===== src/rtl/decode_stage.sv =====
// RiSC-16 instruction-decode / operand-read stage: decodes the IF/ID word, applies
// EX/MEM/WB bypassing, detects load-use hazards and registers the ID/EX bundle.
module decode_stage #(
    parameter int unsigned p_WORD_LEN     = 16,
    parameter int unsigned p_REG_ADDR_LEN = 3
) (
    input  logic                      i_clk,
    input  logic                      i_rst_n,
    input  logic                      i_valid,
    input  logic [p_WORD_LEN-1:0]     i_instr,
    input  logic [p_WORD_LEN-1:0]     i_pc,
    output logic                      o_stall,
    input  logic                      i_flush,
    input  logic                      i_hold,
    output logic [p_REG_ADDR_LEN-1:0] o_rf_src1,
    output logic [p_REG_ADDR_LEN-1:0] o_rf_src2,
    input  logic [p_WORD_LEN-1:0]     i_rf_src1_data,
    input  logic [p_WORD_LEN-1:0]     i_rf_src2_data,
    input  logic                      i_ex_valid,
    input  logic                      i_ex_wr_en,
    input  logic                      i_ex_is_load,
    input  logic [p_REG_ADDR_LEN-1:0] i_ex_tgt,
    input  logic [p_WORD_LEN-1:0]     i_ex_data,
    input  logic                      i_mem_wr_en,
    input  logic [p_REG_ADDR_LEN-1:0] i_mem_tgt,
    input  logic [p_WORD_LEN-1:0]     i_mem_data,
    input  logic                      i_wb_wr_en,
    input  logic [p_REG_ADDR_LEN-1:0] i_wb_tgt,
    input  logic [p_WORD_LEN-1:0]     i_wb_data,
    output logic                      o_valid,
    output logic [2:0]                o_opcode,
    output logic [p_REG_ADDR_LEN-1:0] o_tgt,
    output logic                      o_wr_en,
    output logic                      o_is_load,
    output logic [p_WORD_LEN-1:0]     o_op1,
    output logic [p_WORD_LEN-1:0]     o_op2,
    output logic [p_WORD_LEN-1:0]     o_imm,
    output logic [p_WORD_LEN-1:0]     o_pc
);

    localparam int unsigned OP_W   = 3;
    localparam int unsigned SIMM_W = 7;
    localparam int unsigned UIMM_W = 10;
    localparam int unsigned LUI_SH = 6;

    typedef enum logic [OP_W-1:0] {
        OP_ADD  = 3'd0,
        OP_ADDI = 3'd1,
        OP_NAND = 3'd2,
        OP_LUI  = 3'd3,
        OP_SW   = 3'd4,
        OP_LW   = 3'd5,
        OP_BEQ  = 3'd6,
        OP_JALR = 3'd7
    } opcode_e;

    typedef struct packed {
        logic                      valid;
        logic [OP_W-1:0]           opcode;
        logic [p_REG_ADDR_LEN-1:0] tgt;
        logic                      wr_en;
        logic                      is_load;
        logic [p_WORD_LEN-1:0]     op1;
        logic [p_WORD_LEN-1:0]     op2;
        logic [p_WORD_LEN-1:0]     imm;
        logic [p_WORD_LEN-1:0]     pc;
    } id_ex_t;

    opcode_e                   opcode;
    logic [p_REG_ADDR_LEN-1:0] ra, rb, rc;
    logic [p_REG_ADDR_LEN-1:0] src1, src2, tgt;
    logic                      src2_used, no_tgt, wr_en, hazard;
    logic [p_WORD_LEN-1:0]     imm, op1_fwd, op2_fwd;
    logic                      ex_fwd_en;
    id_ex_t                    id_ex_d, id_ex_q;

    // Field extraction and source/target/immediate decode
    always_comb begin
        opcode    = opcode_e'(i_instr[15:13]);
        ra        = p_REG_ADDR_LEN'(i_instr[12:10]);
        rb        = p_REG_ADDR_LEN'(i_instr[9:7]);
        rc        = p_REG_ADDR_LEN'(i_instr[2:0]);
        src1      = rb;
        src2      = '0;
        src2_used = 1'b0;
        case (opcode)
            OP_ADD, OP_NAND: begin
                src2      = rc;
                src2_used = 1'b1;
            end
            OP_SW, OP_BEQ: begin
                src2      = ra;
                src2_used = 1'b1;
            end
            default: ;
        endcase
        no_tgt = (opcode == OP_SW) || (opcode == OP_BEQ);
        tgt    = no_tgt ? '0 : ra;
        wr_en  = !no_tgt && (ra != '0);
        case (opcode)
            OP_LUI:  imm = p_WORD_LEN'({i_instr[UIMM_W-1:0], LUI_SH'(0)});
            OP_JALR: imm = '0;
            default: imm = {{(p_WORD_LEN-SIMM_W){i_instr[SIMM_W-1]}}, i_instr[SIMM_W-1:0]};
        endcase
    end

    // Bypass: r0 reads zero; youngest producer wins; loads in EX cannot forward
    function automatic logic [p_WORD_LEN-1:0] fwd(
        input logic [p_REG_ADDR_LEN-1:0] src,
        input logic [p_WORD_LEN-1:0]     rf_data,
        input logic                      ex_en,
        input logic [p_REG_ADDR_LEN-1:0] ex_tgt,
        input logic [p_WORD_LEN-1:0]     ex_data,
        input logic                      mem_en,
        input logic [p_REG_ADDR_LEN-1:0] mem_tgt,
        input logic [p_WORD_LEN-1:0]     mem_data,
        input logic                      wb_en,
        input logic [p_REG_ADDR_LEN-1:0] wb_tgt,
        input logic [p_WORD_LEN-1:0]     wb_data
    );
        if (src == '0)                      return '0;
        else if (ex_en && ex_tgt == src)    return ex_data;
        else if (mem_en && mem_tgt == src)  return mem_data;
        else if (wb_en && wb_tgt == src)    return wb_data;
        else                                return rf_data;
    endfunction

    assign ex_fwd_en = i_ex_valid & i_ex_wr_en & ~i_ex_is_load;
    assign op1_fwd   = fwd(src1, i_rf_src1_data, ex_fwd_en, i_ex_tgt, i_ex_data,
                           i_mem_wr_en, i_mem_tgt, i_mem_data, i_wb_wr_en, i_wb_tgt, i_wb_data);
    assign op2_fwd   = fwd(src2, i_rf_src2_data, ex_fwd_en, i_ex_tgt, i_ex_data,
                           i_mem_wr_en, i_mem_tgt, i_mem_data, i_wb_wr_en, i_wb_tgt, i_wb_data);

    assign hazard = i_valid & i_ex_valid & i_ex_is_load & (i_ex_tgt != '0) &
                    ((i_ex_tgt == src1) | (src2_used & (i_ex_tgt == src2)));

    assign o_stall   = ~i_flush & (i_hold | hazard);
    assign o_rf_src1 = src1;
    assign o_rf_src2 = src2;

    // ID/EX next state: flush > hold > load-use bubble > capture
    always_comb begin
        id_ex_d = id_ex_q;
        if (i_flush) begin
            id_ex_d.valid   = 1'b0;
            id_ex_d.wr_en   = 1'b0;
            id_ex_d.is_load = 1'b0;
        end else if (i_hold) begin
            id_ex_d = id_ex_q;
        end else if (hazard) begin
            id_ex_d.valid   = 1'b0;
            id_ex_d.wr_en   = 1'b0;
            id_ex_d.is_load = 1'b0;
        end else begin
            id_ex_d.valid   = i_valid;
            id_ex_d.opcode  = OP_W'(opcode);
            id_ex_d.tgt     = tgt;
            id_ex_d.wr_en   = i_valid & wr_en;
            id_ex_d.is_load = i_valid & (opcode == OP_LW);
            id_ex_d.op1     = op1_fwd;
            id_ex_d.op2     = op2_fwd;
            id_ex_d.imm     = imm;
            id_ex_d.pc      = i_pc;
        end
    end

    always_ff @(posedge i_clk or negedge i_rst_n) begin
        if (!i_rst_n) id_ex_q <= '0;
        else          id_ex_q <= id_ex_d;
    end

    assign o_valid   = id_ex_q.valid;
    assign o_opcode  = id_ex_q.opcode;
    assign o_tgt     = id_ex_q.tgt;
    assign o_wr_en   = id_ex_q.wr_en;
    assign o_is_load = id_ex_q.is_load;
    assign o_op1     = id_ex_q.op1;
    assign o_op2     = id_ex_q.op2;
    assign o_imm     = id_ex_q.imm;
    assign o_pc      = id_ex_q.pc;

endmodule


===== config.mk =====
export PLATFORM = asap7
export DESIGN_NAME = decode_stage
export DESIGN_NICKNAME = d
export VERILOG_FILES = /design/src/rtl/decode_stage.sv
export SDC_FILE = /design/constraint.sdc
export NUM_CORES = 1
export LEC_CHECK = 0
export BUFFER_PORTS_ARGS = -buffer_cell BUFx2_ASAP7_75t_R
export CAP_MARGIN = 20
export CORE_ASPECT_RATIO = 1.1
export CORE_MARGIN = 1
export CORE_UTILIZATION = 52
export CORNER = BC
export DETAILED_ROUTE_END_ITERATION = 10
export PLACE_DENSITY_LB_ADDON = 0.05
export REMOVE_ABC_BUFFERS = 1
export SYNTH_ARGS = -nofsm -noshare
export SYNTH_HDL_FRONTEND = slang
export SYNTH_SLANG_ARGS = --single-unit

===== constraint.sdc =====
# times in ps, capacitances in fF
create_clock -name i_clk -period 268 [get_ports i_clk]
set_clock_uncertainty 5 [all_clocks]
set_input_delay 26.8 -clock i_clk [delete_from_list [all_inputs] [get_ports i_clk]]
set_output_delay 26.8 -clock i_clk [all_outputs]
set_load 1 [all_outputs]

=== After elaboration in Yosys (flattened, before gate mapping) ===
Index checks and enable logic that the tools add are counted.

* Register bits: 73
* Bits of input ports: 131
* Output and inout port bits: 80
* Word-level logic and storage cells: 75

* Equal/unequal tests: 13
* Mux-type cells: 19
* Bitwise logic cells: 16
* Reduce and logical (&&, ||, !) cells: 18

{| class="wikitable"
|+ Operator list
! operator !! number
|-
| 16-bit 2-to-1 mux || 8
|-
| 73-bit 2-to-1 mux || 1
|-
| 64-bit 2-to-1 mux || 1
|-
| 16-bit one-hot mux with 2 select lines || 1
|-
| 3-bit == test || 6
|-
| 3-bit == test, second input constant || 4
|-
| 1-bit AND || 10
|-
| 3-bit logical NOT || 3
|-
| 1-bit logical AND || 7
|-
| 3-bit by 2-bit == test with 1-bit output, second input constant || 2
|-
| 6-bit 2-to-1 mux || 1
|-
| 3-bit one-hot mux with 2 select lines || 1
|-
| 3-bit nonzero test || 2
|-
| 2-bit 2-to-1 mux || 2
|-
| 1-bit inverter || 4
|-
| 2-bit OR reduction || 2
|-
| 4-bit OR reduction || 1
|-
| 1-bit 2-to-1 mux || 3
|-
| 3-bit 2-to-1 mux || 1
|-
| 3-bit AND reduction || 1
|-
| 2-bit inequality test, second input constant || 1
|-
| 1-bit OR || 2
|-
| 1-bit logical NOT || 1
|-
| 1-bit logical OR || 1
|}

=== Depth between registers and ports, before layout ===
Gate-level depths: netlist of the first run.

* Depth in word-level cells: 12
* Gate-level depth with buffers: 11
* Gate-level depth less buffers: 7

=== Worst setup path before layout of the first run ===
OpenSTA, ideal clock, no wires.

* Kind: input -> register
* Start point: in i_instr[15]
* End point: reg id_ex_q (netlist bit o_op2[2])
* Setup time: 14.8 ps
* Arrival time: 233.1 ps
* Data required time: 248.2 ps
* Path slack: 15.1 ps
* Stages on the path: 11
* Path buffers: 4
* Cell sequence: BUFx6f AND2x4 AOI21x1 OR3x1 AND4x1 BUFx6f AND4x1 BUFx6f BUFx12f OA31x2 AO221x2

* Cells in the longest elaborated chain, start to end: 9
* Elaborated cells between the ends (all ways): 25
* Classes of those cells: eq/ne: 6; mux: 6; bitwise: 4; reduce/logical: 9

{| class="wikitable"
|+ Ends and longest elaborated chain
! item !! RTL line !! source
|-
| from (decl) || 10 || <nowiki>input logic [p_WORD_LEN-1:0] i_instr,</nowiki>
|-
| 3-bit == test, or another cell as far along || 86 || <nowiki>case (opcode)</nowiki>
|-
| 2-bit OR reduction (on tied branches) || n/a ||
|-
| 3-bit one-hot mux with 2 select lines || 86 ||
|-
| 3-bit == test (on tied branches) || 122, 135, 124 ||
|-
| 1-bit AND or 1-bit logical AND (tied branches) || 135, 124 ||
|-
| 1-bit OR or 16-bit 2-to-1 mux (tied branches) || 135, 124 ||
|-
| 1-bit AND or 16-bit 2-to-1 mux (tied branches) || 134, 123 ||
|-
| 1-bit inverter (no source line) or 16-bit 2-to-1 mux (tied branches) || n/a ||
|-
| 3-bit AND reduction (no source line) or 16-bit 2-to-1 mux (tied branches) || n/a ||
|-
| to (signal assigned) || 169 || <nowiki>else id_ex_q <= id_ex_d;</nowiki>
|-
| to (decl) || 75 || <nowiki>id_ex_t id_ex_d, id_ex_q;</nowiki>
|}

Parallel ways exist; a longest one is shown, timed or not.
A chain may end at the register's enable or synchronous reset.

=== Worst setup path in the final report of the first run ===
* Start point: in i_instr[11]
* End point: out o_stall

* Cells in the longest elaborated chain, start to end: 7

{| class="wikitable"
|+ Ends and longest elaborated chain
! item !! RTL line !! source
|-
| 3-bit one-hot mux with 2 select lines || 86 ||
|-
| 3-bit == test || 135 || <nowiki>((i_ex_tgt == src1) | (src2_used & (i_ex_tgt == src2)));</nowiki>
|-
| 1-bit AND || 135 ||
|-
| 1-bit OR || 135 ||
|-
| 1-bit AND || 134 || <nowiki>assign hazard = i_valid & i_ex_valid & i_ex_is_load & (i_ex_tgt != '0) &</nowiki>
|-
| 1-bit OR || 137 || <nowiki>assign o_stall = ~i_flush & (i_hold | hazard);</nowiki>
|-
| 1-bit AND || 137 ||
|-
| to (decl) || 12 || <nowiki>output logic o_stall,</nowiki>
|}

Every way passes these cells.

==> impl_results.md, run 1 <==
* Gr usage total at 0.134
* Power Total at 1.18 mW
* Fin crit share at 0.890
* Max Clk Rate at 4190 MHz
* Critical Path Source Type: input port
* Cell Area, Synth at 75.0 um2
* Post-synthesis adder-cell area fraction at 0
* TritonCTS clock tree: done
* Nature of the critical path endpoint: primary output
* Async SR Flop Fraction at 1.00
* Avg WL per Cell at 2.18 um
* DP HPWL at 1.57 mm
* Fin crit period at 239 ps
* Initial Utilization at 0.530
* I/O pin count at 211
* Largest net degree at the start of global routing at 56
* Total number of vias at 7058
* Internal cell power at 0.783 mW
* Reg power frac at 0.349
* Seq/Total Area, Yosys at 0.369
* HP Class: input port to flop
* Diode count at 0
* Sw frac at 0.334
* Fin nets at 1023
* Worst Setup Path Type: input port to primary output
* Final hold vios at 0
* NetSw at 0.393 mW
* Critical Path Max Stage Delay at 38 ps
* Synth Instances at 573
* M4 WL post-DR at 279 um
* Synth Flop Type: DFFASRHQNx1
* Maximum clock insertion buffer count at 2
* Slowest-stage cell, CP: AND4x1
* Core Area at 142 um2
* Combinational Power Share at 0.397
* Share of layout cells above drive strength 1 at 0.501
* RD Place Congestion at 0.580
* Setup bufs post-CTS at 0
* Grt total ovfl at 0
* DR pass1 iterations at 4
* Mean Syn Cell Area at 0.131 um2
* Area Growth Syn to Fin at 33.3%
* Max cap viols at 0
* Total CTS buffers at 9
* Post-Route WL at 2.15 mm
* Top cell by count, worst path: BUFx2
* Clock power frac at 0.254
* Count of different cell masters after synthesis at 35
* RSZ-0062 raised after global routing: false
* Commonest non-fill, non-tap cell in the layout: BUFx2
* Post-DRT Antenna Nets at 0
* Peak VDD IR at 0.00410 V
* First-pass GRT wire length at 3.31 mm
* CP cell instances: BUFx2 -> BUFx2 -> AND2x4 -> AOI21x1 -> OR3x1 -> AND4x1 -> AO221x1 -> AND2x2 -> BUFx2
* Maximum fanout along the worst path at 8
* Post-synthesis compound-gate area fraction at 0.316
* Pwr/cell area at 11800 nW/um2
* DR iter-0 viols at 165
* Flops & latches, synth at 73
* Worst Path Arrival at 207 ps
* Vias/cell at 7.14
* Outcome: completed
* Delay-heaviest family, CP: simple AND/OR/NAND/NOR gates
* Vias in the first global route at 6737
* M3 wire length at 1.01 mm
* Critical Path RT at 236 ps
* Die span in y at 14.6 um
* Simple-gate share of the synthesized area at 0.192
* Die W at 13.5 um
* Lkg Pwr at 50.3 nW
* Non-Filler Instances at 988
* Worst-Skew Late Latency at 47 ps
* # port buffers at 210
* Clock-pin slew on the worst setup and hold paths at 18 ps
* Yosys warning count at 1
* Root Buffer: BUFx4
* WL M2 at 719 um
* DRC errors left at 0
* End-of-flow core utilization at 0.707
* Die Footprint at 196 um2
* Xor-xnor portion of the synthesized cell area at 0.0192
* Commonest non-fill, non-tap cells in the layout: 259 x BUFx2, 95 x INVx1, 73 x DFFASRHQNx1, 73 x TIEHIx1, 66 x AO21x1
* Hold_ws at 2.40 ps
* H-tree level count at 3
* Slew headroom at 0.659
* Sink Count at 73
* Num rows at 46
* Actual slew at the worst max-slew pin at 109 ps
* Largest family of logic cells by synthesized area: compound AO/OA/AOI/OAI gates
* Slew Limit Fails at 0
* Placed insts at 925
* WP buf/inv at 3
* Count of final setup violators at 0
## per-layer routing
layer	up-vias	GRT usage	share of wire
M3	651	0.267	0.47
M6	0	0	0
M5	0	0.0591	0.067
M2	3680	0.292	0.33
M1	2568	-	-
M4	159	0.0358	0.13
M7	-	0	0
## metrics by stage
stage / TNS (ps) / instance area (um2) / worst slack [ps]
floorplan: -2046 / 74.6 / -43.3
global route: 0 / 100 / 22.5
global placement: 0 / 94.8 / 10.3
finish: 0 / 100 / 29.4
detailed placement: 0 / 94.8 / 6.13
CTS: 0 / 100 / 29.6
## flip-flops by register name, indices dropped and copies added (netlist names)
| signal | cells |
|---|---|
| o_imm | 16 |
| o_op1 | 16 |
| o_op2 | 16 |
| o_pc | 16 |
| o_opcode | 3 |
| o_tgt | 3 |
| o_is_load | 1 |
| o_valid | 1 |
| o_wr_en | 1 |
## cells by family after synthesis
logic type | after synthesis
compound gates | 200
simple gates | 151
buf+inv | 139
flops | 73
xor+xnor | 9
other cells | 1
## what timing repair did
action                                 4_1_cts  5_1_grt
hold buffers                                48        0
endpoints found under the hold margin       79        0
gates resized for setup                      0        0
## worst paths after layout
check | depth (start not counted) | slack (ps) | to | start
min in group asynchronous | 4 | 7 | o_op1[4]$_DFFE_PN0P_ | i_rst_n
hold / removal | 3 | 2 | o_is_load$_DFFE_PN0P_ | i_valid
max in group asynchronous | 4 | 213 | o_is_load$_DFFE_PN0P_ | i_rst_n
setup reg to reg | 3 | 168 | o_op2[9]$_DFFE_PN0P_ | o_op2[9]$_DFFE_PN0P_
hold reg to reg | 2 | 43 | o_tgt[1]$_DFFE_PN0P_ | o_tgt[1]$_DFFE_PN0P_
setup / recovery | 9 | 29 | o_stall | i_instr[11]
## final cells by class
type                            instances  area, um2
Fill cell                             795       41.5
Multi-Input combinational cell        360       39.6
Sequential cell                        73       27.7
Timing Repair Buffer                  279       21.0
Inverter                               96       4.21
Tie cell                               73       3.19
Tap cell                               92       2.68
Clock buffer                           12       1.46
Clock inverter                          3      0.277
## power groups by stage
stage	registers [mW]	logic, mW	clock network [mW]
floorplan	0.417	0.270	0
global placement	0.419	0.445	0
detailed placement	0.420	0.449	0
CTS	0.411	0.466	0.299
global route	0.413	0.487	0.312
finish	0.411	0.467	0.299
## worst register-to-register path: stages (launching register included)
cell and delay, ps:
DFFASRHQNx1 41, INVx1 12, AND2x2 16, AO221x2 15
## cell usage after synthesis, types with 2 or more instances
library cell / n / share of area
BUFx2: 39 / 0.038
AND2x4: 2 / 0.0039
OR3x1: 12 / 0.014
OAI21x1: 8 / 0.012
AND2x2: 50 / 0.058
AO221x2: 8 / 0.017
AND5x1: 15 / 0.023
NOR2x1: 6 / 0.0070
OR2x2: 4 / 0.0047
AO22x1: 16 / 0.028
DFFASRHQNx1: 73 / 0.37
AOI211x1: 2 / 0.0047
AND4x1: 22 / 0.030
INVx1: 95 / 0.055
OA31x2: 15 / 0.044
OA21x2: 57 / 0.078
XNOR2x2: 4 / 0.0085
AO32x1: 3 / 0.0047
AND3x1: 15 / 0.017
NOR3x1: 3 / 0.0064
AOI21x1: 4 / 0.0062
NAND2x1: 20 / 0.023
AO221x1: 12 / 0.023
BUFx6f: 3 / 0.0058
AO21x1: 66 / 0.077
AO222x2: 6 / 0.014
XOR2x2: 5 / 0.011
No activity file was read; power rests on OpenSTA's default activity.
==> run 2, diff against run 1 <==
--- a/config.mk
+++ b/config.mk
@@ -12,6 +12,7 @@
 export CORE_UTILIZATION = 52
 export CORNER = BC
 export DETAILED_ROUTE_END_ITERATION = 10
+export HOLD_SLACK_MARGIN = 5.0
 export PLACE_DENSITY_LB_ADDON = 0.05
 export REMOVE_ABC_BUFFERS = 1
 export SYNTH_ARGS = -nofsm -noshare
==> run 2 against run 1 <==
Against the previous run: final area increased by 1.6%; worst hold slack improved by 4.3 ps; non-clock buffer count increased by 22; worst setup slack improved by 0.24 ps; routed wire length increased by 0.93%; critical path depth unchanged; power increased by 0.67%; count of clock-buffer cells in the layout unchanged.
==> impl_results.md, run 2 (synthesis gave the netlist of run 1 again) <==
* Outcome: completed (unchanged)
* Commonest non-fill, non-tap cell in the layout: BUFx2 (unchanged)
* Share of layout cells above drive strength 1 at 0.513 (was 0.501)
* Worst Setup Path Type: input port to primary output (unchanged)
* Num rows at 46 (unchanged)
* HP Class: input port to asynchronous set/reset pin (was input port to flop)
* Lkg Pwr at 51.2 nW (was 50.3 nW)
* Total number of vias at 7126 (was 7058)
* Placed insts at 925 (unchanged)
* Die Footprint at 196 um2 (unchanged)
* First-pass GRT wire length at 3.33 mm (was 3.31 mm)
* Total CTS buffers at 9 (unchanged)
* Root Buffer: BUFx4 (unchanged)
* DRC errors left at 0 (unchanged)
* Maximum clock insertion buffer count at 2 (unchanged)
* Maximum fanout along the worst path at 8 (unchanged)
* DP Worst Slack at 6.13 ps (unchanged)
* Fin crit share at 0.889 (was 0.890)
* Fin crit period at 238 ps (was 239 ps)
* I/O pin count at 211 (unchanged)
* Power Total at 1.18 mW (about the same)
* Hold_ws at 6.71 ps (was 2.40 ps)
* M4 WL post-DR at 291 um (was 279 um)
* Largest net degree at the start of global routing at 56 (unchanged)
* Grt total ovfl at 0 (unchanged)
* Actual slew at the worst max-slew pin at 110 ps (was 109 ps)
* Final hold vios at 0 (unchanged)
* H-tree level count at 3 (unchanged)
* Initial Utilization at 0.530 (unchanged)
* Non-Filler Instances at 1010 (was 988)
* Pwr/cell area at 11600 nW/um2 (was 11800 nW/um2)
* DP HPWL at 1.57 mm (unchanged)
* Max Clk Rate at 4200 MHz (was 4190 MHz)
* Sink Count at 73 (unchanged)
* Post-DRT Antenna Nets at 0 (unchanged)
* Critical Path Source Type: input port (unchanged)
* Peak VDD IR at 0.00410 V (about the same)
* # port buffers at 210 (unchanged)
* WL M2 at 709 um (was 719 um)
* Hold Buf Count CTS at 65 (was 48)
* Post-route cell area at 102 um2 (was 100 um2)
* Avg WL per Cell at 2.15 um (was 2.18 um)
* RSZ-0062 raised after global routing: false (unchanged)
* Die W at 13.5 um (unchanged)
* Core Area at 142 um2 (unchanged)
* Max cap viols at 0 (unchanged)
* DR pass1 iterations at 4 (unchanged)
* Final WS setup at 29.6 ps (was 29.4 ps)
* Placed Area at 94.8 um2 (unchanged)
* Die span in y at 14.6 um (unchanged)
* Fin nets at 1045 (was 1023)
* Setup bufs post-CTS at 0 (unchanged)
* Area Growth Syn to Fin at 35.5% (was 33.3%)
* Clock-pin slew on the worst setup and hold paths at 16 ps (was 18 ps)
* Worst-Skew Late Latency at 47 ps (about the same)
* Post-cts gate resize count at 0 (unchanged)
* Slew headroom at 0.657 (was 0.659)
* Setup_tns at 0 ps (unchanged)
* TritonCTS clock tree: done (unchanged)
* Gr usage total at 0.134 (about the same)
* Commonest non-fill, non-tap cells in the layout: 281 x BUFx2, 95 x INVx1, 73 x DFFASRHQNx1, 73 x TIEHIx1, 66 x AO21x1 (was 259 x BUFx2, 95 x INVx1, 73 x DFFASRHQNx1, 73 x TIEHIx1, 66 x AO21x1)
* Worst Path Arrival at 207 ps (about the same)
* Post-Route WL at 2.17 mm (was 2.15 mm)
* RD Place Congestion at 0.580 (unchanged)
* End-of-flow core utilization at 0.718 (was 0.707)
* Nature of the critical path endpoint: primary output (unchanged)
* Vias/cell at 7.06 (was 7.14)
* DR iter-0 viols at 211 (was 165)
* Count of final setup violators at 0 (unchanged)
* Slew Limit Fails at 0 (unchanged)
* Vias in the first global route at 6831 (was 6737)
* M3 wire length at 1.03 mm (was 1.01 mm)
* Critical Path RT at 236 ps (about the same)
* Diode count at 0 (unchanged)
-- run 2: layout make-up --
cell class	instances	area (um2)
Inverter	96	4.21
Tap cell	92	2.68
Multi-Input combinational cell	360	39.6
Clock inverter	3	0.277
Timing Repair Buffer	301	22.6
Tie cell	73	3.19
Sequential cell	73	27.7
Clock buffer	12	1.46
Fill cell	787	39.8
-- run 2: final timing paths --
path	start	endpoint	slack, ps	cells after the start
worst min-delay path	i_rst_n	o_op1[4]$_DFFE_PN0P_	7	4
worst min register to register	o_tgt[1]$_DFFE_PN0P_	o_tgt[1]$_DFFE_PN0P_	43	2
worst max register to register	o_op2[14]$_DFFE_PN0P_	o_op2[14]$_DFFE_PN0P_	158	4
worst max-delay path	i_instr[11]	o_stall	30	9
max in group asynchronous	i_rst_n	o_is_load$_DFFE_PN0P_	213	4
min in group i_clk	i_flush	o_wr_en$_DFFE_PN0P_	7	4
-- run 2: per-layer routing --
metal  track usage  part of all wire  vias to the layer above
M1               -                 -                     2612
M2           0.293              0.33                     3704
M3           0.269              0.47                      661
M4          0.0360              0.13                      149
M5          0.0596             0.065                        0
M6               0                 0                        0
M7               0                 0                        -
-- run 2: worst max-delay path, stage by stage --
cell and delay (ps):
BUFx2 11, BUFx2 16, AND2x4 14, AOI21x1 27, OR3x1 19, AND4x1 38, AO221x1 25, AND2x2 15
BUFx2 13
-- run 2: where the power goes --
part | internal, mW | switching [mW] | total [mW]
sequential | 0.393 | 0.0177 | 0.411
combinational | 0.253 | 0.221 | 0.474
clock | 0.143 | 0.156 | 0.299
